Note: the PDK is modified. The flow below ran on ASAP7 with modified .lib files, in which the cells' delays, pin capacitances and power were randomly rescaled. The results are therefore not those of the original ASAP7. The other PDK files (.lef, .gds, wire RC) are unchanged.

`src/rtl/rhythm_pkg.sv`:
```
// ---------------------------------------------------------------------------
// rhythm_pkg
// Shared types and constants for the rhythm-game note scheduler.
//   chart_entry_t : one chart ROM word, due frame plus lane
//   game_state_t  : global game state as seen on game_state
//   KEY_*         : key codes that start and restart a song
//   *_POINTS      : score awarded per hit, and the extra per hit at high combo
//   CHART_END     : due-frame value that terminates a chart
//   popcount16    : number of set bits in a pulse vector of up to 16 slots
// ---------------------------------------------------------------------------
package rhythm_pkg;

    typedef struct packed {
        logic [11:0] due;
        logic [1:0]  lane;
    } chart_entry_t;

    typedef enum logic [1:0] {
        GS_IDLE  = 2'd0,
        GS_PLAY  = 2'd1,
        GS_DRAIN = 2'd2,
        GS_DONE  = 2'd3
    } game_state_t;

    localparam int          ENTRY_W      = $bits(chart_entry_t);
    localparam logic [7:0]  KEY_START    = 8'h2c;
    localparam logic [7:0]  KEY_RESTART  = 8'h01;
    localparam int          HIT_POINTS   = 10;
    localparam int          BONUS_POINTS = 5;
    localparam logic [11:0] CHART_END    = 12'hFFF;

    // The frame counter stops one short of the end marker so that the
    // marker can never compare as due.
    localparam logic [11:0] FRAME_MAX    = 12'hFFE;

    function automatic logic [4:0] popcount16(input logic [15:0] v);
        logic [4:0] n;
        n = '0;
        for (int i = 0; i < 16; i++) begin
            n = n + {4'b0000, v[i]};
        end
        return n;
    endfunction

endpackage

```
`src/rtl/chart_rom.sv`:
```
// ---------------------------------------------------------------------------
// chart_rom
// Song chart storage with a one-cycle synchronous read. The ROM image is
// handed in as a flat parameter (entry i at INIT[i*ENTRY_W +: ENTRY_W]) so
// the build flow can generate it from the chart memory file. Locations past
// DEPTH, up to the next power of two, read back as end markers.
//   frame_clk : frame-rate clock
//   addr_i    : entry index to read
//   data_o    : entry at the address presented on the previous clock
// ---------------------------------------------------------------------------
module chart_rom
    import rhythm_pkg::*;
#(
    parameter int                       DEPTH = 32,
    parameter int                       AW    = (DEPTH > 1) ? $clog2(DEPTH) : 1,
    parameter logic [DEPTH*ENTRY_W-1:0] INIT  = '1
) (
    input  logic          frame_clk,
    input  logic [AW-1:0] addr_i,
    output chart_entry_t  data_o
);

    chart_entry_t image [2**AW];
    chart_entry_t data_q;

    for (genvar g = 0; g < 2**AW; g++) begin : g_image
        if (g < DEPTH) begin : g_used
            assign image[g] = chart_entry_t'(INIT[g*ENTRY_W +: ENTRY_W]);
        end else begin : g_pad
            assign image[g] = '{due: CHART_END, lane: 2'd0};
        end
    end

    always_ff @(posedge frame_clk) begin
        data_q <= image[addr_i];
    end

    assign data_o = data_q;

endmodule

```
`src/rtl/note_scheduler.sv`:
```
// ---------------------------------------------------------------------------
// note_scheduler
// Walks a song chart against a frame counter and launches each due note on
// the lowest free dropper slot, one launch per two cycles at most. Collects
// per-slot hit/miss pulses into saturating score, combo and miss totals and
// owns the global game state.
//   frame_clk, Reset   : clock and synchronous active-high reset
//   keycode(_second)   : keyboard codes; start in IDLE, restart in DONE
//   slot_busy          : per-slot arrow-in-flight flags
//   slot_hit/slot_miss : per-slot one-cycle scoring pulses
//   launch/launch_lane : one-hot launch pulse and the lane for that arrow
//   score/combo/miss_cnt : running totals
//   game_state         : IDLE=0, PLAY=1, DRAIN=2, DONE=3
// ---------------------------------------------------------------------------
module note_scheduler
    import rhythm_pkg::*;
#(
    parameter int                           NUM_SLOTS   = 8,
    parameter int                           CHART_LEN   = 32,
    parameter int                           BONUS_COMBO = 10,
    parameter logic [CHART_LEN*ENTRY_W-1:0] CHART_INIT  = '1
) (
    input  logic                 frame_clk,
    input  logic                 Reset,
    input  logic [7:0]           keycode,
    input  logic [7:0]           keycode_second,
    input  logic [NUM_SLOTS-1:0] slot_busy,
    input  logic [NUM_SLOTS-1:0] slot_hit,
    input  logic [NUM_SLOTS-1:0] slot_miss,
    output logic [NUM_SLOTS-1:0] launch,
    output logic [1:0]           launch_lane,
    output logic [15:0]          score,
    output logic [7:0]           combo,
    output logic [7:0]           miss_cnt,
    output logic [1:0]           game_state
);

    localparam int AW = (CHART_LEN > 1) ? $clog2(CHART_LEN) : 1;

    localparam logic [1:0] S_IDLE  = GS_IDLE;
    localparam logic [1:0] S_PLAY  = GS_PLAY;
    localparam logic [1:0] S_DRAIN = GS_DRAIN;
    localparam logic [1:0] S_DONE  = GS_DONE;

    localparam logic [AW-1:0] LAST_PTR = AW'(CHART_LEN - 1);

    logic [1:0]           state_q,      state_d;
    logic [11:0]          frameCnt_q,   frameCnt_d;
    logic [AW-1:0]        ptr_q,        ptr_d;
    logic                 entryVld_q,   entryVld_d;
    logic [NUM_SLOTS-1:0] launch_q,     launch_d;
    logic [NUM_SLOTS-1:0] launchPrev_q;
    logic [1:0]           lane_q,       lane_d;
    logic [15:0]          score_q,      score_d;
    logic [7:0]           combo_q,      combo_d;
    logic [7:0]           miss_q,       miss_d;

    chart_entry_t         entry;
    logic                 startGame;
    logic                 restartKey;
    logic                 discard;
    logic [NUM_SLOTS-1:0] freeMask;
    logic [NUM_SLOTS-1:0] freeOneHot;
    logic                 freeFound;
    logic [4:0]           hitCnt;
    logic [4:0]           missCnt;
    logic [31:0]          hitPts;
    logic [31:0]          scoreSum;
    logic [31:0]          comboSum;
    logic [31:0]          missSum;

    // The ROM reads the current pointer, so its output describes ptr_q one
    // cycle later; entryVld_q marks the cycles where that data is current.
    chart_rom #(
        .DEPTH (CHART_LEN),
        .AW    (AW),
        .INIT  (CHART_INIT)
    ) u_rom (
        .frame_clk (frame_clk),
        .addr_i    (ptr_q),
        .data_o    (entry)
    );

    assign startGame  = (state_q == S_IDLE) &&
                        ((keycode == KEY_START) || (keycode_second == KEY_START));
    assign restartKey = (keycode == KEY_RESTART) || (keycode_second == KEY_RESTART);

    // A slot launched in this cycle or the one before may not show busy yet,
    // so it is held out of the free pool. Lowest index wins.
    always_comb begin
        freeMask   = ~slot_busy & ~launch_q & ~launchPrev_q;
        freeFound  = 1'b0;
        freeOneHot = '0;
        for (int i = NUM_SLOTS - 1; i >= 0; i--) begin
            if (freeMask[i]) begin
                freeFound     = 1'b1;
                freeOneHot    = '0;
                freeOneHot[i] = 1'b1;
            end
        end
    end

    // Game FSM, frame counter and chart walk. Consuming an entry (launch or
    // discard) advances the pointer and invalidates the entry for one cycle
    // while the ROM fetches the next word.
    always_comb begin
        state_d    = state_q;
        frameCnt_d = frameCnt_q;
        ptr_d      = ptr_q;
        entryVld_d = entryVld_q;
        launch_d   = '0;
        lane_d     = '0;
        discard    = 1'b0;
        case (state_q)
            S_IDLE: begin
                if (startGame) begin
                    state_d    = S_PLAY;
                    frameCnt_d = '0;
                    ptr_d      = '0;
                    entryVld_d = 1'b0;
                end
            end
            S_PLAY: begin
                if (frameCnt_q < FRAME_MAX) begin
                    frameCnt_d = frameCnt_q + 12'd1;
                end
                entryVld_d = 1'b1;
                if (entryVld_q) begin
                    if (entry.due == CHART_END) begin
                        state_d = S_DRAIN;
                    end else if (entry.due <= frameCnt_q) begin
                        if (freeFound) begin
                            launch_d = freeOneHot;
                            lane_d   = entry.lane;
                        end else begin
                            discard = 1'b1;
                        end
                        entryVld_d = 1'b0;
                        if (ptr_q == LAST_PTR) begin
                            state_d = S_DRAIN;
                        end else begin
                            ptr_d = ptr_q + AW'(1);
                        end
                    end
                end
            end
            S_DRAIN: begin
                if ((slot_busy == '0) && (slot_hit == '0) && (slot_miss == '0)) begin
                    state_d = S_DONE;
                end
            end
            S_DONE: begin
                if (restartKey) begin
                    state_d = S_IDLE;
                end
            end
            default: begin
                state_d = S_IDLE;
            end
        endcase
    end

    // Scoring: the bonus decision uses the combo held before this cycle's
    // hits. Any miss or dropped note breaks the combo.
    always_comb begin
        score_d  = score_q;
        combo_d  = combo_q;
        miss_d   = miss_q;
        hitCnt   = popcount16(16'(slot_hit));
        missCnt  = popcount16(16'(slot_miss));
        hitPts   = 32'(hitCnt) * HIT_POINTS;
        if (32'(combo_q) >= BONUS_COMBO) begin
            hitPts = hitPts + 32'(hitCnt) * BONUS_POINTS;
        end
        scoreSum = 32'(score_q) + hitPts;
        comboSum = 32'(combo_q) + 32'(hitCnt);
        missSum  = 32'(miss_q) + 32'(missCnt) + 32'(discard);
        if (startGame) begin
            score_d = '0;
            combo_d = '0;
            miss_d  = '0;
        end else if ((state_q == S_PLAY) || (state_q == S_DRAIN)) begin
            score_d = (scoreSum > 32'h0000_FFFF) ? 16'hFFFF : scoreSum[15:0];
            if ((missCnt != 5'd0) || discard) begin
                combo_d = '0;
            end else begin
                combo_d = (comboSum > 32'd255) ? 8'hFF : comboSum[7:0];
            end
            miss_d = (missSum > 32'd255) ? 8'hFF : missSum[7:0];
        end
    end

    always_ff @(posedge frame_clk) begin
        if (Reset) begin
            state_q      <= S_IDLE;
            frameCnt_q   <= '0;
            ptr_q        <= '0;
            entryVld_q   <= 1'b0;
            launch_q     <= '0;
            launchPrev_q <= '0;
            lane_q       <= '0;
            score_q      <= '0;
            combo_q      <= '0;
            miss_q       <= '0;
        end else begin
            state_q      <= state_d;
            frameCnt_q   <= frameCnt_d;
            ptr_q        <= ptr_d;
            entryVld_q   <= entryVld_d;
            launch_q     <= launch_d;
            launchPrev_q <= launch_q;
            lane_q       <= lane_d;
            score_q      <= score_d;
            combo_q      <= combo_d;
            miss_q       <= miss_d;
        end
    end

    assign launch      = launch_q;
    assign launch_lane = lane_q;
    assign score       = score_q;
    assign combo       = combo_q;
    assign miss_cnt    = miss_q;
    assign game_state  = state_q;

endmodule

```
`config.mk`:
```
export PLATFORM = asap7
export DESIGN_NAME = note_scheduler
export DESIGN_NICKNAME = d
export VERILOG_FILES = /design/src/rtl/rhythm_pkg.sv /design/src/rtl/chart_rom.sv /design/src/rtl/note_scheduler.sv
export SDC_FILE = /design/constraint.sdc
export NUM_CORES = 1
export LEC_CHECK = 0
export ABC_AREA = 0
export BUFFER_PORTS_ARGS = -buffer_cell BUFx4_ASAP7_75t_R
export CORE_UTILIZATION = 49
export CORNER = WC
export DETAILED_ROUTE_END_ITERATION = 10
export GPL_TIMING_DRIVEN = 0
export PLACE_DENSITY = 0.75
export SYNTH_ARGS = -nofsm -noshare
export SYNTH_HDL_FRONTEND = slang
export SYNTH_SLANG_ARGS = --single-unit
export WC_NLDM_LIB_FILES = /design/modified/asap7sc7p5t_AO_RVT_SS_nldm_211120.lib /design/modified/asap7sc7p5t_INVBUF_RVT_SS_nldm_220122.lib /design/modified/asap7sc7p5t_OA_RVT_SS_nldm_211120.lib /design/modified/asap7sc7p5t_SIMPLE_RVT_SS_nldm_211120.lib /design/modified/asap7sc7p5t_SEQ_RVT_SS_nldm_220123.lib
```
`constraint.sdc`:
```
# times in ps, capacitances in fF
create_clock -name frame_clk -period 1704 [get_ports frame_clk]
set_input_delay 0 -clock frame_clk [delete_from_list [all_inputs] [get_ports frame_clk]]
set_output_delay 0 -clock frame_clk [all_outputs]
set_load 3 [all_outputs]
```
`asap7_excerpts/config.mk`:
```
# From asap7/config.mk (excerpt)
# The design's config.mk overrides what is set with ?=.
export DONT_USE_CELLS          = *x1p*_ASAP7* *xp*_ASAP7*
export DONT_USE_CELLS          += SDF* ICG*
export IO_PLACER_H             ?= M4
export IO_PLACER_V             ?= M5
export MIN_ROUTING_LAYER       ?= M2
export MIN_CLK_ROUTING_LAYER   ?= M4
export MAX_ROUTING_LAYER       ?= M7
```
`asap7_excerpts/tech.lef`:
```
# From asap7/lef/asap7_tech_1x_201209.lef (excerpt)
LAYER M1
  TYPE ROUTING ;
  DIRECTION VERTICAL ;
  PITCH 0.036 ;
  WIDTH 0.018 ;
END M1
LAYER M2
  TYPE ROUTING ;
  DIRECTION HORIZONTAL ;
  WIDTH 0.018 ;
  PITCH 0.045 0.036 ;
END M2
LAYER M3
  TYPE ROUTING ;
  DIRECTION VERTICAL ;
  PITCH 0.036 ;
  WIDTH 0.018 ;
END M3
LAYER M4
  TYPE ROUTING ;
  DIRECTION HORIZONTAL ;
  PITCH 0.048 ;
  WIDTH 0.024 ;
END M4
LAYER M5
  TYPE ROUTING ;
  DIRECTION VERTICAL ;
  PITCH 0.048 ;
  WIDTH 0.024 ;
END M5
LAYER M6
  TYPE ROUTING ;
  DIRECTION HORIZONTAL ;
  PITCH 0.064 ;
  WIDTH 0.032 ;
END M6
LAYER M7
  TYPE ROUTING ;
  DIRECTION VERTICAL ;
  PITCH 0.064 ;
  WIDTH 0.032 ;
  TYPE ROUTING ;
  DIRECTION VERTICAL ;
END M7
# From asap7/lef/asap7sc7p5t_28_R_1x_220121a.lef (excerpt)
SITE asap7sc7p5t
  CLASS CORE ;
  SIZE 0.054 BY 0.270 ;
END asap7sc7p5t
```
`asap7_excerpts/setRC.tcl`:
```
# From asap7/setRC.tcl (excerpt)
# kohm/um and fF/um, for estimates until the routed wires are extracted.
set_layer_rc -layer M2 -resistance 4.62311E-02 -capacitance 1.84542E-01
set_layer_rc -layer M3 -resistance 3.63251E-02 -capacitance 1.53955E-01
set_layer_rc -layer M4 -resistance 2.03083E-02 -capacitance 1.89434E-01
set_layer_rc -layer M5 -resistance 1.93005E-02 -capacitance 1.71593E-01
set_layer_rc -layer M6 -resistance 1.18619E-02 -capacitance 1.76146E-01
set_layer_rc -layer M7 -resistance 1.25311E-02 -capacitance 1.47030E-01
set_wire_rc -signal -resistance 3.23151E-02 -capacitance 1.73323E-01
set_wire_rc -clock -resistance 5.13971E-02 -capacitance 1.44549E-01
```
`asap7_excerpts/modified/cells.lib`:
```
/* modified .lib (not the original values) */
/* An excerpt, not the whole library; the values are the modified ones that the flow read. It holds,
   for a selection of cell families, the type with the most instances after synthesis of run 1. Some
   cells of the worst setup path after layout of run 1 are included. Some of that path's arcs have
   their delay table, with only the index points near the path's slews and loads. Where several
   tables fit an arc's edges, the slowest sets its delay; tables that set no delay on this path are
   left out. Further tables are examples, with their first few index points only. Units and nominal
   conditions, the same in each file, are given once. Everything else is left out. */
/* /design/modified/asap7sc7p5t_AO_RVT_SS_nldm_211120.lib (modified) */
library (asap7sc7p5t_AO_RVT_SS_nldm_211120) {
  delay_model : table_lookup;
  capacitive_load_unit (1,ff);
  leakage_power_unit : "1pW";
  time_unit : "1ps";
  voltage_unit : "1V";
  nom_voltage : 0.63;
  lu_table_template (delay_template_7x7_x1) {
    variable_1 : input_net_transition;
    variable_2 : total_output_net_capacitance;
  }
  cell (AO21x1_ASAP7_75t_R) {
    area : 0.08748;
    leakage_power () {
      value : 2712.47;
    }
    pin (Y) {
      direction : output;
      function : "(A1 * A2) + (B)";
      max_capacitance : 46.08;
    }
    pin (A1) {
      direction : input;
      capacitance : 0.550521;
    }
    pin (A2) {
      direction : input;
      capacitance : 0.56523;
    }
    pin (B) {
      direction : input;
      capacitance : 0.566181;
    }
  }
  cell (AO21x2_ASAP7_75t_R) {
    area : 0.10206;
    pin (Y) {
      direction : output;
      function : "(A1 * A2) + (B)";
      max_capacitance : 92.16;
      timing () {
        related_pin : "A1";
        timing_sense : positive_unate;
        timing_type : combinational;
        cell_rise (delay_template_7x7_x1) {
          index_1 ("20, 40");
          index_2 ("1.44, 2.88, 5.76");
          values ( \
            "20.5441, 24.0943, 30.3408", \
            "23.5456, 27.0946, 33.3328" \
          );
        }
      }
    }
    pin (A1) {
      direction : input;
      capacitance : 0.551;
    }
    pin (A2) {
      direction : input;
      capacitance : 0.566764;
    }
    pin (B) {
      direction : input;
      capacitance : 0.567408;
    }
  }
}
/* /design/modified/asap7sc7p5t_INVBUF_RVT_SS_nldm_220122.lib (modified) */
library (asap7sc7p5t_INVBUF_RVT_SS_nldm_211120) {
  lu_table_template (delay_template_7x7_x1) {
    variable_1 : input_net_transition;
    variable_2 : total_output_net_capacitance;
  }
  power_lut_template (power_template_7x7_x1) {
    variable_1 : input_transition_time;
    variable_2 : total_output_net_capacitance;
  }
  cell (BUFx2_ASAP7_75t_R) {
    area : 0.0729;
    leakage_power () {
      value : 2376.23;
    }
    pin (Y) {
      direction : output;
      function : "A";
      max_capacitance : 92.16;
    }
    pin (A) {
      direction : input;
      capacitance : 0.521695;
    }
  }
  cell (BUFx6f_ASAP7_75t_R) {
    area : 0.1458;
    pin (Y) {
      direction : output;
      function : "A";
      max_capacitance : 184.32;
      timing () {
        related_pin : "A";
        timing_sense : positive_unate;
        timing_type : combinational;
        cell_fall (delay_template_7x7_x1) {
          index_1 ("10, 20");
          index_2 ("2.88, 5.76");
          values ( \
            "15.9548, 18.0452", \
            "18.1492, 20.2813" \
          );
        }
      }
    }
    pin (A) {
      direction : input;
      capacitance : 1.15282;
    }
  }
  cell (INVx1_ASAP7_75t_R) {
    area : 0.04374;
    leakage_power () {
      value : 1513.32;
    }
    pin (Y) {
      direction : output;
      function : "!A";
      max_capacitance : 46.08;
      timing () {
        related_pin : "A";
        timing_sense : negative_unate;
        timing_type : combinational;
        cell_rise (delay_template_7x7_x1) {
          index_1 ("5, 10, 20, 40");
          index_2 ("1.44, 2.88, 5.76");
          values ( \
            "9.79761, 15.9987, 28.3506", \
            "11.0048, 17.213, 29.5474", \
            "13.4193, 19.6415, 31.9613", \
            "17.9736, 24.7269, 37.0824" \
          );
        }
      }
      internal_power () {
        related_pin : "A";
        rise_power (power_template_7x7_x1) {
          index_1 ("5, 10, 20");
          index_2 ("0.72, 1.44, 2.88");
          values ( \
            "0.0997135, 0.101253, 0.102347", \
            "0.0968631, 0.0990572, 0.100347", \
            "0.093597, 0.0951139, 0.0967304" \
          );
        }
      }
    }
    pin (A) {
      direction : input;
      capacitance : 0.61928;
    }
  }
}
/* /design/modified/asap7sc7p5t_OA_RVT_SS_nldm_211120.lib (modified) */
library (asap7sc7p5t_OA_RVT_SS_nldm_211120) {
  lu_table_template (delay_template_7x7_x1) {
    variable_1 : input_net_transition;
    variable_2 : total_output_net_capacitance;
  }
  cell (OA211x2_ASAP7_75t_R) {
    area : 0.11664;
    pin (Y) {
      direction : output;
      function : "(A1 * B * C) + (A2 * B * C)";
      max_capacitance : 92.16;
      timing () {
        related_pin : "B";
        timing_sense : positive_unate;
        timing_type : combinational;
        when : "(A1 * A2 * C)";
        cell_fall (delay_template_7x7_x1) {
          index_1 ("20, 40");
          index_2 ("1.44, 2.88");
          values ( \
            "42.0272, 46.5698", \
            "47.155, 51.6945" \
          );
        }
      }
    }
    pin (A1) {
      direction : input;
      capacitance : 0.407266;
    }
    pin (A2) {
      direction : input;
      capacitance : 0.433263;
    }
    pin (B) {
      direction : input;
      capacitance : 0.328448;
    }
    pin (C) {
      direction : input;
      capacitance : 0.33764;
    }
  }
  cell (OA21x2_ASAP7_75t_R) {
    area : 0.10206;
    leakage_power () {
      value : 5789.98;
    }
    pin (Y) {
      direction : output;
      function : "(A1 * B) + (A2 * B)";
      max_capacitance : 92.16;
    }
    pin (A1) {
      direction : input;
      capacitance : 0.461705;
    }
    pin (A2) {
      direction : input;
      capacitance : 0.488632;
    }
    pin (B) {
      direction : input;
      capacitance : 0.478447;
    }
  }
}
/* /design/modified/asap7sc7p5t_SIMPLE_RVT_SS_nldm_211120.lib (modified) */
library (asap7sc7p5t_SIMPLE_RVT_SS_nldm_211120) {
  lu_table_template (delay_template_7x7_x1) {
    variable_1 : input_net_transition;
    variable_2 : total_output_net_capacitance;
  }
  power_lut_template (power_template_7x7_x1) {
    variable_1 : input_transition_time;
    variable_2 : total_output_net_capacitance;
  }
  cell (AND2x2_ASAP7_75t_R) {
    area : 0.08748;
    leakage_power () {
      value : 3410.27;
    }
    pin (Y) {
      direction : output;
      function : "(A * B)";
      max_capacitance : 92.16;
      timing () {
        related_pin : "A";
        timing_sense : positive_unate;
        timing_type : combinational;
        cell_rise (delay_template_7x7_x1) {
          index_1 ("20, 40");
          index_2 ("1.44, 2.88, 5.76");
          values ( \
            "20.0769, 23.5863, 29.7922", \
            "23.0954, 26.5612, 32.7627" \
          );
        }
      }
    }
    pin (A) {
      direction : input;
      capacitance : 0.438546;
    }
    pin (B) {
      direction : input;
      capacitance : 0.48058;
    }
  }
  cell (FAx1_ASAP7_75t_R) {
    area : 0.20412;
    leakage_power () {
      value : 5230.81;
    }
    pin (CON) {
      direction : output;
      function : "(!A * !B) + (!A * !CI) + (!B * !CI)";
      max_capacitance : 46.08;
      timing () {
        related_pin : "CI";
        timing_sense : negative_unate;
        timing_type : combinational;
        when : "(!A * B)";
        cell_rise (delay_template_7x7_x1) {
          index_1 ("40, 80");
          index_2 ("1.44, 2.88, 5.76");
          values ( \
            "33.2783, 46.4703, 72.2078", \
            "42.0996, 55.151, 81.1335" \
          );
        }
      }
      internal_power () {
        related_pin : "CI";
        when : "(!A * B)";
        rise_power (power_template_7x7_x1) {
          index_1 ("5, 10");
          index_2 ("0.72, 1.44");
          values ( \
            "0.116462, 0.116877", \
            "0.115752, 0.116468" \
          );
        }
      }
    }
    pin (SN) {
      direction : output;
      function : "(A * B * !CI) + (A * !B * CI) + (!A * B * CI) + (!A * !B * !CI)";
      max_capacitance : 46.08;
    }
    pin (A) {
      direction : input;
      capacitance : 1.81593;
    }
    pin (B) {
      direction : input;
      capacitance : 1.98695;
    }
    pin (CI) {
      direction : input;
      capacitance : 1.50779;
    }
  }
  cell (NAND2x1_ASAP7_75t_R) {
    area : 0.08748;
    leakage_power () {
      value : 1744.03;
    }
    pin (Y) {
      direction : output;
      function : "(!A) + (!B)";
      max_capacitance : 46.08;
      timing () {
        related_pin : "A";
        timing_sense : negative_unate;
        timing_type : combinational;
        cell_rise (delay_template_7x7_x1) {
          index_1 ("5, 10, 20");
          index_2 ("0.72, 1.44, 2.88");
          values ( \
            "16.1529, 21.2748, 31.3027", \
            "17.9272, 23.0931, 33.1626", \
            "21.7448, 26.8793, 36.9491" \
          );
        }
      }
    }
    pin (A) {
      direction : input;
      capacitance : 0.878654;
    }
    pin (B) {
      direction : input;
      capacitance : 0.878222;
    }
  }
  cell (NOR2x1_ASAP7_75t_R) {
    area : 0.08748;
    leakage_power () {
      value : 2069.37;
    }
    pin (Y) {
      direction : output;
      function : "(!A * !B)";
      max_capacitance : 46.08;
      timing () {
        related_pin : "B";
        timing_sense : negative_unate;
        timing_type : combinational;
        cell_rise (delay_template_7x7_x1) {
          index_1 ("40, 80, 160, 320");
          index_2 ("1.44, 2.88, 5.76, 11.52");
          values ( \
            "25.5188, 35.1123, 52.5502, 87.3307", \
            "32.103, 45.0889, 64.9076, 99.6151", \
            "40.2083, 57.5139, 83.8213, 124.339", \
            "48.9299, 72.1488, 106.7, 161.326" \
          );
        }
      }
    }
    pin (A) {
      direction : input;
      capacitance : 1.10004;
    }
    pin (B) {
      direction : input;
      capacitance : 1.11812;
    }
  }
  cell (OR3x1_ASAP7_75t_R) {
    area : 0.08748;
    leakage_power () {
      value : 3064.44;
    }
    pin (Y) {
      direction : output;
      function : "(A) + (B) + (C)";
      max_capacitance : 46.08;
    }
    pin (A) {
      direction : input;
      capacitance : 0.543687;
    }
    pin (B) {
      direction : input;
      capacitance : 0.505794;
    }
    pin (C) {
      direction : input;
      capacitance : 0.50631;
    }
  }
  cell (OR5x1_ASAP7_75t_R) {
    area : 0.11664;
    pin (Y) {
      direction : output;
      function : "(A) + (B) + (C) + (D) + (E)";
      max_capacitance : 46.08;
      timing () {
        related_pin : "D";
        timing_sense : positive_unate;
        timing_type : combinational;
        cell_fall (delay_template_7x7_x1) {
          index_1 ("20, 40");
          index_2 ("0.72, 1.44");
          values ( \
            "73.3476, 80.5037", \
            "76.6722, 83.8225" \
          );
        }
      }
    }
    pin (A) {
      direction : input;
      capacitance : 0.478227;
    }
    pin (B) {
      direction : input;
      capacitance : 0.430392;
    }
    pin (C) {
      direction : input;
      capacitance : 0.428862;
    }
    pin (D) {
      direction : input;
      capacitance : 0.430129;
    }
    pin (E) {
      direction : input;
      capacitance : 0.466953;
    }
  }
  cell (TIELOx1_ASAP7_75t_R) {
    area : 0.04374;
    leakage_power () {
      value : 3.03887;
    }
    pin (L) {
      direction : output;
      function : "0";
    }
  }
  cell (XNOR2x2_ASAP7_75t_R) {
    area : 0.16038;
    leakage_power () {
      value : 4591.94;
    }
    pin (Y) {
      direction : output;
      function : "(A * B) + (!A * !B)";
      max_capacitance : 92.16;
      timing () {
        related_pin : "B";
        timing_sense : negative_unate;
        timing_type : combinational;
        when : "!A";
        cell_fall (delay_template_7x7_x1) {
          index_1 ("10, 20, 40");
          index_2 ("1.44, 2.88, 5.76");
          values ( \
            "57.6957, 63.8099, 73.6534", \
            "60.9871, 67.089, 76.9471", \
            "66.8883, 73.0001, 82.8489" \
          );
        }
      }
    }
    pin (A) {
      direction : input;
      capacitance : 0.685665;
    }
    pin (B) {
      direction : input;
      capacitance : 0.652681;
    }
  }
}
/* /design/modified/asap7sc7p5t_SEQ_RVT_SS_nldm_220123.lib (modified) */
library (asap7sc7p5t_SEQ_RVT_SS_nldm_220123) {
  lu_table_template (delay_template_7x7) {
    variable_1 : input_net_transition;
    variable_2 : total_output_net_capacitance;
  }
  power_lut_template (passive_power_template_7x1) {
    variable_1 : input_transition_time;
  }
  cell (DFFHQNx1_ASAP7_75t_R) {
    area : 0.2916;
    leakage_power () {
      value : 5163.11;
    }
    pin (QN) {
      direction : output;
      function : "IQN";
      max_capacitance : 46.08;
      timing () {
        related_pin : "CLK";
        timing_sense : non_unate;
        timing_type : rising_edge;
        cell_rise (delay_template_7x7) {
          index_1 ("5, 10");
          index_2 ("0.72, 1.44");
          values ( \
            "74.405, 82.6575", \
            "76.3565, 84.6034" \
          );
        }
      }
    }
    pin (CLK) {
      direction : input;
      capacitance : 0.388575;
      internal_power () {
        when : "(!D * !QN)";
        fall_power (passive_power_template_7x1) {
          index_1 ("5, 10");
          values ( \
            "0.333963, 0.332407" \
          );
        }
      }
    }
    pin (D) {
      direction : input;
      capacitance : 0.456512;
    }
    ff (IQN,IQNN) {
      clocked_on : "CLK";
      next_state : "!D";
    }
  }
}
```
# results with the modified .lib
# Word-level counts from Yosys, hierarchy flattened
# Memory sizes are Yosys's and may differ from the RTL's. A register that Yosys moved wholly into a read port is not among the register bits.
# Cells that the tools add are included.
[classes]
multipliers = 2
n_addsub = 21
eq_ne = 19
n_reduce_logical = 26
magnitude_cmp = 6
bitwise_logic = 10
n_mux = 48
[op_table]
columns = ["operator", "count"]
rows = [
  ["16-bit by 32-bit adder with 32-bit output", 1],
  ["32-bit by 16-bit > comparator with 1-bit output, second input constant", 1],
  ["8-bit 2-to-1 mux", 4],
  ["5-bit by 1-bit adder with 5-bit output", 6],
  ["5-bit 2-to-1 mux", 6],
  ["8-bit logical NOT", 3],
  ["12-bit 2-to-1 mux", 2],
  ["8-bit NOT", 3],
  ["12-bit one-hot mux with 2 select lines", 1],
  ["8-bit by 5-bit adder with 9-bit output", 2],
  ["1-bit 2-to-1 mux", 18],
  ["8-bit bitwise AND", 2],
  ["8-bit by 1-bit == test with 1-bit output, second input constant", 2],
  ["8-bit by 6-bit == test with 1-bit output, second input constant", 2],
  ["5-bit by 3-bit multiplier with 8-bit output, second input constant", 2],
  ["16-bit 2-to-1 mux", 1],
  ["2-bit 2-to-1 mux", 8],
  ["2-bit != test, second input constant", 8],
  ["13-bit OR reduction", 1],
  ["12-bit by 1-bit adder with 12-bit output, second input constant", 1],
  ["12-bit == test, second input constant", 1],
  ["12-bit less-or-equal comparator", 1],
  ["12-bit less-than comparator, second input constant", 1],
  ["6-bit AND reduction", 2],
  ["39 further kinds", 53],
]
[totals]
ff_bits = 70
input_bits = 42
n_memories = 1
mem_bits_ro = 448
out_inout_bits = 44
elab_cells = 150
[memory_table]
columns = ["name", "depth", "width", "rd", "rd_clocked_by_memory_dff", "write_ports", "line", "source"]
rows = [
  ["(no name shown)", 32, 14, 1, 1, 0, "chart_rom.sv:35", "data_q <= image[addr_i];"],
]

# Longest topological paths before layout
# Gate-level depths: netlist of run 1.
[depth]
word_depth = 19
depth_mapped = 22
ltp_nobuf = 21

# Modules after synthesis
# From an unflattened synthesis of run 1, not the netlist that was laid out.
[unflattened]
hier_cells = 576
area_unflattened_um2 = 69.007
[by_module_without_submodules]
columns = ["module", "n_inst", "area_per_inst_um2", "cells_each", "seq_area_each_um2"]
rows = [
  ["note_scheduler", 1, 67.943, 561, 20.412],
  ["chart_rom", 1, 1.064, 15, 0.000],
]

# Least setup slack after synthesis of run 1
# OpenSTA, ideal clock, no wires.
[synth_timing]
kind = "input to register"
startpoint = "input slot_hit[1]"
endpoint = "register score_q[8], in the netlist score[8]"
slack_ps = 806.2
n_path_buf = 2
required_time_ps = 1696.4
path_stages = 20
arrival_time_ps = 890.2
setup_time_ps = 7.6
path_cell_list = "INVx1 FAx1 FAx1 INVx1 FAx1 NOR2x1 FAx1 BUFx12f INVx1 AND2x2 XNOR2x2 FAx1 FAx1 FAx1 MAJx2 AO21x2 NOR2x2 OR5x1 OA211x2 BUFx6f"
[synth_between]
elab_chain_len = 13
word_cells_on_any_way = 14
classes_between = "add/sub (9); mul (2); order compare (1); mux (2)"
[synth_rtl]
columns = ["element", "line", "source"]
rows = [
  ["start, declared", "note_scheduler.sv:28", "input logic [NUM_SLOTS-1:0] slot_hit,"],
  ["1-bit by 1-bit adder with 2-bit output (*)", "rhythm_pkg.sv:40", "n = n + {4'b0000, v[i]};"],
  ["2-bit by 1-bit adder with 3-bit output (*)", "rhythm_pkg.sv:40", ""],
  ["3-bit by 1-bit adder with 4-bit output (*)", "rhythm_pkg.sv:40", ""],
  ["4-bit by 1-bit adder with 5-bit output (*)", "rhythm_pkg.sv:40", ""],
  ["5-bit by 1-bit adder with 5-bit output (*) (3 in a row)", "rhythm_pkg.sv:40", ""],
  ["5-bit by 3-bit multiplier with 8-bit output", "note_scheduler.sv:171, note_scheduler.sv:173", ""],
  ["9-bit by 8-bit adder with 10-bit output", "note_scheduler.sv:173", "hitPts = hitPts + 32'(hitCnt) * BONUS_POINTS;"],
  ["10-bit 2-to-1 mux (*)", "note_scheduler.sv:172", "if (32'(combo_q) >= BONUS_COMBO) begin"],
  ["16-bit by 32-bit adder with 32-bit output (*)", "note_scheduler.sv:175", "scoreSum = 32'(score_q) + hitPts;"],
  ["32-bit by 16-bit > comparator with 1-bit output", "note_scheduler.sv:183", "score_d = (scoreSum > 32'h0000_FFFF) ? 16'hFFFF : scoreSum[15:0];"],
  ["16-bit 2-to-1 mux (*)", "note_scheduler.sv:183", ""],
  ["end signal, assigned", "note_scheduler.sv:213", "score_q <= score_d;"],
  ["end, declared", "note_scheduler.sv:54", "logic [15:0] score_q, score_d;"],
]
# Mark *: on every way between the ends. The rest lies on a longest branch, timed or not.
# A chain may end at the register's enable or synchronous reset.

# Worst setup path after layout of run 1
# Ends and elaborated chain as after synthesis.

# Cells and area after synthesis of run 1, for the excerpt's cell types
[synth_cells_by_type]
columns = ["cell_type", "count", "total_area_um2"]
rows = [
  ["INVx1", 64, 2.799],
  ["DFFHQNx1", 35, 10.206],
  ["BUFx2", 30, 2.187],
  ["AO21x1", 22, 1.925],
  ["OR3x1", 20, 1.750],
  ["FAx1", 17, 3.470],
  ["OA21x2", 16, 1.633],
  ["NAND2x1", 15, 1.312],
  ["NOR2x1", 15, 1.312],
  ["OA211x2", 14, 1.633],
  ["AND2x2", 13, 1.137],
  ["XNOR2x2", 11, 1.764],
  ["OR5x1", 6, 0.700],
  ["BUFx6f", 2, 0.292],
  ["AO21x2", 2, 0.204],
  ["TIELOx1", 1, 0.044],
  ["types not in the excerpt (23)", 80, 10.250],
  ["total", 363, 42.617],
]

# Cell delays on the worst setup path of the routed design of run 1
# Extracted parasitics: loads include the wires, and delays are computed at the effective capacitance, not at the whole load.
[layout_path_start]
kind = "input to register"
input_arrival_ps = 0.0
[layout_path_arcs]
columns = ["cell_type", "pins", "edges", "wire_delay_in_ps", "input_transition_ps", "load_fF", "arc_delay_ps", "t_out_ps"]
rows = [
  ["BUFx4", "A -> Y", "fall -> fall", 0.1, 0.2, 0.67, 21.4, 21.4],
  ["INVx1", "A -> Y", "fall -> rise", 0.1, 9.5, 2.11, 13.7, 35.2],
  ["FAx1", "B -> SN", "rise -> fall", 0.2, 23.3, 1.64, 63.1, 98.4],
  ["FAx1", "CI -> CON", "fall -> rise", 0.1, 58.4, 4.53, 65.2, 163.7],
  ["FAx1", "CON -> SN", "rise -> fall", 0.0, 112.1, 0.73, 25.4, 189.1],
  ["INVx1", "A -> Y", "fall -> rise", 0.0, 32.1, 1.53, 16.6, 205.7],
  ["FAx1", "CI -> SN", "rise -> fall", 0.1, 20.4, 3.79, 106.8, 312.7],
  ["NOR2x1", "B -> Y", "fall -> rise", 0.2, 127.0, 2.98, 53.1, 366.0],
  ["FAx1", "A -> SN", "rise -> fall", 0.2, 71.6, 4.41, 129.9, 496.1],
  ["BUFx12f", "A -> Y", "fall -> fall", 0.3, 116.0, 6.71, 32.9, 529.3],
  ["INVx1", "A -> Y", "fall -> rise", 0.6, 11.8, 2.34, 15.3, 545.2],
  ["AND2x2", "A -> Y", "rise -> rise", 0.1, 25.6, 1.40, 20.8, 566.0],
  ["XNOR2x2", "B -> Y", "rise -> fall", 0.1, 11.7, 2.08, 60.9, 627.0],
  ["FAx1", "B -> CON", "fall -> rise", 0.1, 24.6, 1.58, 33.6, 660.8],
  ["FAx1", "CI -> CON", "rise -> fall", 0.1, 56.3, 4.10, 47.2, 708.0],
  ["FAx1", "CI -> CON", "fall -> rise", 0.3, 69.0, 2.02, 44.9, 753.2],
  ["MAJx2", "B -> Y", "rise -> rise", 0.2, 67.4, 2.81, 41.8, 795.2],
  ["AO21x2", "A1 -> Y", "rise -> rise", 0.1, 21.3, 3.67, 25.9, 821.2],
  ["NOR2x2", "A -> Y", "rise -> fall", 0.4, 21.4, 5.96, 27.4, 848.9],
  ["OR5x1", "D -> Y", "fall -> fall", 0.6, 37.3, 0.47, 73.7, 923.2],
  ["OA211x2", "B -> Y", "fall -> fall", 0.0, 23.8, 1.35, 42.7, 966.0],
  ["BUFx6f", "A -> Y", "fall -> fall", 0.1, 17.2, 0.59, 15.8, 981.9],
]
[layout_path_end]
arrival_time_ps = 981.9
required_time_ps = 1748.8
slack_ps = 766.8

# results with the modified .lib
==> results of run 1 <==
state kept, by name (all words and copies together), names as in the netlist:
name / cells
miss_cnt: 8
score: 16
combo: 8
game_state: 2
entryVld_q: 1
critical path, stage by stage:
cell	delay, ps
BUFx4	21
INVx1	14
FAx1	63
FAx1	91
INVx1	17
FAx1	107
NOR2x1	53
FAx1	130
BUFx12f	33
INVx1	15
AND2x2	21
XNOR2x2	61
FAx1	34
FAx1	47
FAx1	45
MAJx2	42
AO21x2	26
NOR2x2	27
OR5x1	74
OA211x2	43
BUFx6f	16
routing by layer:
layer | up-vias | track usage, % | wire [um]
M7 | - | 0 | 0
M6 | 0 | 0 | 0
M5 | 0 | 1.93 | 27
M4 | 35 | 4.82 | 110
M3 | 180 | 16.8 | 405
M2 | 1805 | 17.9 | 299
M1 | 1350 | - | -
area by class of cell:
cell class	count	area [sq um]	area share (%)
Buffer	33	2.74	5.11
Clock buffer	7	0.744	1.39
Inverter	66	2.92	5.44
Multi-Input combinational cell	228	26.7	49.8
Sequential cell	35	10.2	19.0
Tap cell	68	1.98	3.70
Tie cell	10	0.437	0.816
Timing Repair Buffer	78	7.87	14.7
worst max-delay path by stage:
stage | start | end
5_1_grt | slot_hit[1] | score[8]
6_report | slot_hit[1] | score[8]
4_1_cts | slot_hit[1] | score[8]
3_5_place_dp | slot_hit[1] | score[8]
3_3_place_gp | slot_hit[1] | score[8]
2_1_floorplan | slot_hit[1] | score[8]
layout by cell type (no fill, tap or decap), types with 5 or more instances in the layout:
cell      synthesis  routed
OR2x2             5       5
AND3x1            9       9
BUFx4             0      75
AOI221x1          5       5
OA211x2          14      14
MAJx2             5       5
FAx1             17      17
OR3x1            20      20
AOI21x1           6       6
XNOR2x2          11      11
OA21x2           16      16
TIELOx1           1      10
NOR2x1           15      15
INVx1            64      64
NAND2x1          15      15
DFFHQNx1         35      35
OR5x1             6       6
OR4x1             7       7
AND4x1            5       5
OAI21x1          10      10
AO21x1           22      22
BUFx2            30      38
AND2x2           13      13
metrics by stage:
step                instances  hold WS, ps  setup WS, ps  total power, W
floorplan                 372       -0.636           806       0.0000379
global placement          515         22.0           719       0.0000413
detailed placement        515         22.7           712       0.0000417
CTS                       525         8.13           762       0.0000507
global route              525         7.08           730       0.0000529
finish                    525         9.15           767       0.0000506
cells by family (layout without fill, tap and decap cells):
logic type      count (synthesis)  count (layout)  synth area share (%)
simple gates                  104             104                  23.2
xor+xnor                       15              15                  5.64
buf+inv                        99             184                  13.3
fa+ha+maj                      22              22                  9.68
other cells                     1              10                 0.103
compound gates                 87              87                  24.1
flops                          35              35                  23.9
power by group through the flow:
stage / Clock, W / Combinational, W / Sequential, W
5_1_grt: 0.0000102 / 0.0000283 / 0.0000144
3_5_place_dp: 0 / 0.0000267 / 0.0000150
3_3_place_gp: 0 / 0.0000263 / 0.0000150
2_1_floorplan: 0 / 0.0000230 / 0.0000150
4_1_cts: 0.00000949 / 0.0000268 / 0.0000144
6_report: 0.00000940 / 0.0000268 / 0.0000144
==> flow_summary_export.csv, run 1 <==
group,metric,value,unit
status,status,"complete, no violations",
floorplanning,die_area,128,sq um
synthesis,netlist.top_cell.by_area,"DFFHQNx1",
critical_path,r2r_slack,1076,ps
layout,drive_above_1_share,42.7,%
hold_path,holdPathEnd,"game_state[1]",
synthesis,synth-main-ff-cell,"DFFHQNx1",
synthesis,synth_most_common_cell,"INVx1",
cts,htree_levels,2,
hold_path,holdCritPathClass,"input pin to flip-flop",
synthesis,synthTopCellsByCount,"64 x INVx1, 35 x DFFHQNx1, 30 x BUFx2",
pwr,powerDensity,944,mW/mm^2
critical_path,endpoint_kind,"flip-flop",
sta,drv_slew,0,
floorplanning,die_height,11.3,um
cts,cts_tree,"done",
floorplanning,pin_count,86,
cts,cts_buffers,5,
cts,hold_buffers,3,
placement,io_buffer_count,75,
synthesis,yosysWarnings,1,
layout,diodes,0,
sta,worst_pin_slew,151,ps
critical_path,worst_ep_arrival_time,982,ps
pwr,intPower,0.0000280,W
cts,cts_resized,0,
detailed_routing,ant_nets,0,
synthesis,synth.distinct_cells,39,
critical_path,required,1749,ps
critical_path,rr_startpoint,"combo[7]",
layout,finish.utilization,62.9,%
layout,fin_area,53.6,sq um
detailed_routing,dr.pass1.iters,4,
synthesis,synthArstFlopShare,0,%
pwr,pwr-share-clk,18.6,%
pwr,p_comb_share,52.9,%
synthesis,ys_ff_latch,35,
placement,postPlaceCellArea,52.6,sq um
global_routing,grt_usage,8.48,%
hold_path,worst_hold_startpoint,"Reset",
synthesis,synth.area.top_cells,"DFFHQNx1 24%, FAx1 8.1%, INVx1 6.6%",
pwr,p_switching,0.0000213,W
detailed_routing,wire_per_inst,1.61,um
placement,place.gp.congestion,0.518,
pwr,power_frac_seq,28.5,%
cts,clock-sinks,35,
cts,cts_setup_buffers,0,
global_routing,grt_pass1_vias,3327,
cts,clockRootBuffer,"BUFx2",
sta,period_share,55.0,%
synthesis,ys_seq_area_share,23.9,%
layout,area_delta_synth_final,25.8,%
layout,fillers,484,
pwr,switching_share,42.1,%
detailed_routing,via_count,3370,
hold_path,min_delay_path_depth,6,
global_routing,gr-total-overflow,0,
floorplanning,die_w,11.3,um
sta,skew,3.85,ps
placement,hpwl,694,um
pwr,p_leak,1290,nW
pwr,ir_worst_vdd,330,uV
detailed_routing,via_per_inst,6.42,
sta,rsz0062_at_grt,"false",
synthesis,syn_inst,363,
critical_path,r2r-end,"score[8]",
floorplanning,placementRows,34,
critical_path,startpoint_type,"input pin",
sta,final-hold-violation-count,0,
synthesis,synth_top_area_share,23.9,%
floorplanning,start_util,50.0,%
cts,clockBufferDepth,2,
sta,setup_viol,0,
global_routing,grt_start_max_net_pins,11,
detailed_routing,routed_wl,844,um
sta,fin_crit,937,ps
critical_path,critPathKind,"input pin to flip-flop",
cts,clk_pin_slew_worst_paths,31,ps
sta,setup-tns-final,0,ps
global_routing,grt_pass1_wl,1430,um
detailed_routing,drc,0,
detailed_routing,drt_iter0_markers,76,
cts,clock_latency,47,ps
floorplanning,core_area,85.3,sq um
synthesis,synth_area,42.6,sq um
critical_path,reg2reg_depth,13,
critical_path,crit_fanout,8,
synthesis,avgSynthCellArea,0.117,sq um
sta,relSlewSlack,52.8,%
job,cap_violations,0,
sta,clock.fmax,1.07,GHz
layout,finalNetCount,516,
No activity file was read; power rests on OpenSTA's default activity.
==> inputs of run 2 (changes only) <==
--- a/config.mk
+++ b/config.mk
@@ -5,7 +5,7 @@
 export SDC_FILE = /design/constraint.sdc
 export NUM_CORES = 1
 export LEC_CHECK = 0
-export ABC_AREA = 0
+export ABC_AREA = 1
 export BUFFER_PORTS_ARGS = -buffer_cell BUFx4_ASAP7_75t_R
 export CORE_UTILIZATION = 49
 export CORNER = WC
==> constraint.sdc (replaced) <==
# times in ps, capacitances in fF
create_clock -name frame_clk -period 870 [get_ports frame_clk]
set_input_delay 0 -clock frame_clk [delete_from_list [all_inputs] [get_ports frame_clk]]
set_output_delay 0 -clock frame_clk [all_outputs]
set_load 3 [all_outputs]
# results with the modified .lib
==> run 2 against run 1 <==
Register-to-register slack got worse by 740 ps; non-clock buffer count down 7; cell count up 10%; core utilization shrank 0.16 points; synthesized cell count rose by 13%; critical path type unchanged; total power grew to 3.7 times the previous value; design area increased by 6.3%; combinational power rose to 4.8 times the previous value; global-route usage shrank 0.37 points.
==> flow_summary_export.csv, run 2 <==
group,metric,value,unit
sta,drv_slew,0,
detailed_routing,ant_nets,0,
floorplanning,placementRows,35,
global_routing,gr-total-overflow,0,
synthesis,syn_inst,411,
layout,final_cells,579,
synthesis,yosysWarnings,1,
layout,finish.utilization,62.7,%
critical_path,endpoint_kind,"flip-flop",
critical_path,path_cells,"BUFx4, INVx1, FAx1, FAx1, INVx1, FAx1, INVx2, NAND2x2, INVx1, FAx1, BUFx3, INVx1, AOI21x1, OAI21x1, OAI21x1, FAx1, FAx1, OR2x2, AO31x2, OAI21x1, NAND2x1, AOI21x1, XOR2x1, OA21x2",
sta,worst_pin_slew,132,ps
status,status,"complete, no violations",
placement,place.gp.congestion,0.569,
cts,cts_buffers,5,
global_routing,grt_usage,8.11,%
layout,layout_commonest_cell,"INVx1",
pwr,p_leak,1320,nW
critical_path,worst_ep_arrival_time,821,ps
critical_path,worst-path-buf-inv,7,
placement,dp.cells,565,
synthesis,synth_most_common_cell,"INVx1",
synthesis,synth-main-ff-cell,"DFFHQNx1",
cts,htree_levels,2,
synthesis,synth.area.top_cells,"DFFHQNx1 22%, INVx1 8.9%, FAx1 7.6%",
layout,drive_above_1_share,39.9,%
sta,rsz0062_at_grt,"false",
detailed_routing,routed_wl,864,um
global_routing,grt_pass1_vias,3600,
pwr,pwr-share-clk,9.8,%
cts,cts_tree,"done",
layout,fin_area,57.0,sq um
job,cap_violations,0,
critical_path,cp_common_cell,"FAx1",
layout,final_cell_mix,"93 x INVx1, 75 x BUFx4, 36 x AND3x1, 35 x DFFHQNx1",
critical_path,critPathMaxStageDelay,98,ps
hold_path,holdCritPathClass,"input pin to flip-flop",
synthesis,avgSynthCellArea,0.111,sq um
pwr,p_comb_share,69.1,%
sta,clock.fmax,1.26,GHz
sta,relSlewSlack,58.7,%
detailed_routing,drt_iter0_markers,55,
pwr,ir_worst_vdd,1080,uV
synthesis,synth_area,45.6,sq um
sta,setup_slack,74.7,ps
pwr,intPower,0.0000932,W
synthesis,synth_top_area_share,22.4,%
global_routing,grt_pass1_wl,1500,um
sta,whs,12.5,ps
placement,pre_cts_ws,-42.1,ps
floorplanning,start_util,50.2,%
sta,setup_viol,0,
pwr,power_frac_seq,21.1,%
cts,clock-sinks,35,
cts,clockBufferDepth,2,
detailed_routing,via_per_inst,6.08,
global_routing,grt_start_max_net_pins,11,
critical_path,slowest_stage,"FAx1",
detailed_routing,dr.pass1.iters,4,
critical_path,required,896,ps
critical_path,crit_fanout,6,
floorplanning,core_area,90.8,sq um
sta,final-hold-violation-count,0,
placement,postPlaceCellArea,55.7,sq um
layout,diodes,0,
layout,area_delta_synth_final,24.8,%
cts,clockRootBuffer,"BUFx2",
placement,io_buffer_count,75,
critical_path,critPathKind,"input pin to flip-flop",
sta,period_share,91.4,%
floorplanning,die_area,136,sq um
detailed_routing,wire_per_inst,1.49,um
detailed_routing,drc,0,
layout,finalNetCount,567,
synthesis,ys_seq_area_share,22.4,%
synthesis,netlist.top_cell.by_area,"DFFHQNx1",
detailed_routing,via_count,3521,
synthesis,synthTopCellsByCount,"93 x INVx1, 36 x AND3x1, 35 x DFFHQNx1",
pwr,p_switching,0.0000929,W
floorplanning,die_height,11.7,um
synthesis,ys_ff_latch,35,
floorplanning,pin_count,86,
cts,clock_latency,46,ps
pwr,powerDensity,3290,mW/mm^2
pwr,switching_share,49.6,%
layout,largest_reg_flops,16,
critical_path,startpoint_type,"input pin",
sta,fin_crit,795,ps
floorplanning,die_w,11.7,um
synthesis,synth.distinct_cells,34,
critical_path,crit_family,"adder cells",
sta,skew,5.01,ps
synthesis,synthArstFlopShare,0,%
placement,hpwl,744,um
cts,clk_pin_slew_worst_paths,28,ps
run 2: cell count changes after synthesis, sizes merged, moves of 9 or more:
cell | previous run | this run
INV | 66 | 98
AND3 | 9 | 38
AND2 | 13 | 39
AOI21 | 6 | 24
OR3 | 20 | 2
OAI21 | 10 | 23
BUF | 33 | 23
OA211 | 14 | 5
XNOR2 | 11 | 2
run 2: per-stage QoR:
step	total power, W	TNS (ps)
global route	0.000197	0
floorplan	0.000149	0
global placement	0.000168	-224
finish	0.000187	0
CTS	0.000187	0
detailed placement	0.000169	-439
run 2: power by group through the flow:
stage          Sequential [W]  Combinational, W   Clock, W
2_1_floorplan       0.0000403          0.000109          0
6_report            0.0000396          0.000129  0.0000183
4_1_cts             0.0000397          0.000129  0.0000184
3_3_place_gp        0.0000406          0.000127          0
3_5_place_dp        0.0000407          0.000129          0
5_1_grt             0.0000400          0.000138  0.0000194
run 2: per-layer routing:
layer | global-route usage [%] | wire, um | share of wire, % | up-vias
M6 | 0 | 0 | 0 | 0
M5 | 2.23 | 43 | 5.0 | 0
M2 | 16.8 | 306 | 35 | 1822
M1 | - | - | - | 1458
M7 | 0 | 0 | 0 | -
M3 | 16.9 | 421 | 49 | 189
M4 | 3.43 | 91 | 11 | 52
run 2: layout make-up:
type | instances | area, sq um
Fill cell | 529 | 33.9
Multi-Input combinational cell | 254 | 29.2
Sequential cell | 35 | 10.2
Timing Repair Buffer | 81 | 8.11
Inverter | 98 | 4.39
Tap cell | 70 | 2.04
Buffer | 23 | 1.75
Clock buffer | 8 | 0.787
Tie cell | 10 | 0.437
run 2: cell families after synthesis:
| group | share of synthesized area [%] |
|---|---|
| and+or+nand+nor | 25.1 |
| AOI/OAI and AO/OA | 26.7 |
| DFF | 22.4 |
| xor gates and xnor gates | 4.63 |
| other | 0.0958 |
| adders and majority gates | 7.60 |
| buffers and inverters | 13.5 |
run 2: final timing paths:
path                            slack, ps  cells past startpoint             to         from
worst max-delay path                   75                     24       score[7]  slot_hit[1]
worst min-delay path                   12                      6  game_state[0]        Reset
worst max register to register        333                     13       score[9]     combo[1]
worst min register to register         85                      1       score[2]     score[2]
run 2: repair_timing:
action,in CTS,in global routing
resized for setup,0,0
hold buffers,4,0
setup buffers,0,2
hold endpoints to repair,11,0
endpoints found under the setup margin,0,16
run 2: worst min-delay path, stage by stage:
cell and delay, ps:
BUFx2 12, BUFx2 13, BUFx4 19, BUFx2 15, AOI211x1 7, BUFx2 16
==> inputs of run 3 (changes only) <==
--- a/config.mk
+++ b/config.mk
@@ -7,6 +7,7 @@
 export LEC_CHECK = 0
 export ABC_AREA = 1
 export BUFFER_PORTS_ARGS = -buffer_cell BUFx4_ASAP7_75t_R
+export CORE_ASPECT_RATIO = 1.4
 export CORE_UTILIZATION = 49
 export CORNER = WC
 export DETAILED_ROUTE_END_ITERATION = 10
# results with the modified .lib
==> run 3 against run 2 <==
Die area is 0.41% higher; combinational power hardly changed; wire length is 4.5% higher; sequential share of layout area is 0.15 points lower; maximum frequency is 0.86% lower; worst hold slack worse by 0.38 ps; via count is 0.77% higher; cell count is 2.2% higher; core utilization is 1.4 points higher; largest cell class unchanged; design area is 0.87% higher.
==> flow_summary_export.csv, run 3 (synthesized netlist as in run 2, its figures left out) <==
group,metric,value,unit
status,status,"complete, no violations",
critical_path,critPathMaxStageDelay,100,ps
layout,fillers,546,
placement,io_buffer_count,75,
pwr,pwr-share-clk,10.3,%
layout,multiInputGateArea,29.2,sq um
layout,largest_reg_flops,16,
sta,period_share,92.2,%
detailed_routing,dr_wl_m3,489,um
detailed_routing,wire_per_inst,1.53,um
floorplanning,start_util,50.9,%
pwr,intPower,0.0000949,W
sta,skew,3.18,ps
cts,clock_latency,48,ps
critical_path,startpoint_type,"input pin",
critical_path,critPathLaunch,"slot_hit[1]",
floorplanning,placementRows,41,
placement,hpwl,771,um
floorplanning,die_w,10.2,um
cts,clockBufferDepth,2,
detailed_routing,m4_length,84,um
cts,cts_resized,0,
sta,relSlewSlack,57.9,%
pwr,p_leak,1320,nW
critical_path,rr_startpoint,"combo[1]",
critical_path,crit_fanout,6,
pwr,switching_share,49.3,%
sta,setup_viol,0,
floorplanning,pin_count,86,
global_routing,grt_start_max_net_pins,11,
layout,seq_area,10.2,sq um
cts,htree_levels,2,
critical_path,critPathKind,"input pin to flip-flop",
sta,setup_slack,67.8,ps
placement,pre_cts_ws,-60.4,ps
pwr,p_comb_share,68.8,%
critical_path,cp_common_cell,"FAx1",
layout,final_cells,592,
critical_path,worst_ep_arrival_time,828,ps
detailed_routing,via_per_inst,5.99,
cts,clock-sinks,35,
hold_path,worst_hold_startpoint,"Reset",
placement,place.gp.congestion,0.542,
sta,clock.fmax,1.25,GHz
layout,drive_above_1_share,40.0,%
global_routing,grt_pass1_vias,3590,
sta,rsz0062_at_grt,"false",
cts,cts_tree,"done",
pwr,power_frac_seq,21.0,%
detailed_routing,via_count,3548,
layout,finalNetCount,568,
placement,dp.cells,577,
global_routing,grt_pass1_wl,1520,um
floorplanning,die_height,13.4,um
detailed_routing,ant_nets,0,
layout,area_delta_synth_final,25.9,%
pwr,ir_worst_vdd,1090,uV
cts,clk_pin_slew_worst_paths,20,ps
detailed_routing,routed_wl,903,um
cts,cts_buffers,5,
detailed_routing,drt_iter0_markers,64,
sta,drv_slew,0,
critical_path,endpoint_kind,"flip-flop",
sta,final-hold-violation-count,0,
sta,worst_pin_slew,135,ps
pwr,powerDensity,3310,mW/mm^2
critical_path,slowest_stage,"FAx1",
job,cap_violations,0,
layout,diodes,0,
detailed_routing,drc,0,
layout,final_cell_mix,"93 x INVx1, 80 x BUFx4, 36 x AND3x1, 35 x DFFHQNx1, 33 x AND2x2",
sta,fin_crit,802,ps
layout,layout_commonest_cell,"INVx1",
global_routing,gr-total-overflow,0,
detailed_routing,wl_m2,281,um
pwr,p_switching,0.0000937,W
hold_path,holdCritPathClass,"input pin to flip-flop",
floorplanning,core_area,89.7,sq um
floorplanning,die_area,136,sq um
detailed_routing,dr.pass1.iters,2,
critical_path,required,896,ps
global_routing,grt_usage,8.48,%
cts,clockRootBuffer,"BUFx4",
## run 3: worst paths after layout
kind	cells after the start	to	slack, ps
hold / removal	6	game_state[0]	12
setup reg to reg	13	score[9]	333
setup / recovery	25	score[13]	68
hold reg to reg	1	score[2]	85
## run 3: area by class of cell
type / instances / share of cell area, %
tap: 82 / 4.16
multi-input combinational: 254 / 50.9
buffer: 23 / 3.04
tie: 10 / 0.761
sequential: 35 / 17.8
timing repair buffer: 82 / 14.2
inverter: 98 / 7.64
clock buffer: 8 / 1.50
## run 3: worst max-delay path: cells and delay by family
family	cells	cell delay, ps
AOI/OAI and AO/OA	7	144
and+or+nand+nor	4	138
adders and majority gates	6	403
buffers and inverters	8	138
## run 3: power by group through the flow
stage / Sequential (W) / Clock, W / Combinational (W)
floorplan: 0.0000403 / 0 / 0.000109
global placement: 0.0000407 / 0 / 0.000127
detailed placement: 0.0000407 / 0 / 0.000129
CTS: 0.0000399 / 0.0000196 / 0.000130
global route: 0.0000402 / 0.0000206 / 0.000138
finish: 0.0000399 / 0.0000195 / 0.000131
## run 3: through the flow
stage               power, W  cell area [sq um]  setup TNS (ps)  util (%)  hold WS, ps
CTS                 0.000189               57.2               0      63.8         10.7
global placement    0.000168               56.1            -260      62.5         9.38
floorplan           0.000149               46.0               0         -        -11.4
detailed placement  0.000170               56.1            -744      62.5         9.22
finish              0.000190               57.5               0      64.1         12.1
global route        0.000199               57.5               0      64.1         12.0
## run 3: per-layer routing
metal | up-vias | share of wire, % | global-route usage [%]
M1 | 1458 | - | -
M2 | 1879 | 31 | 15.8
M3 | 162 | 54 | 18.7
M4 | 49 | 9.3 | 3.39
M5 | 0 | 5.2 | 3.27
M6 | 0 | 0 | 0
M7 | - | 0 | 0
## run 3: what timing repair did
action | in CTS | in global routing
setup buffers | 0 | 3
endpoints found under the hold margin | 11 | 0
hold buffers | 4 | 0
setup endpoints to repair | 2 | 16
pin swaps | 1 | 1
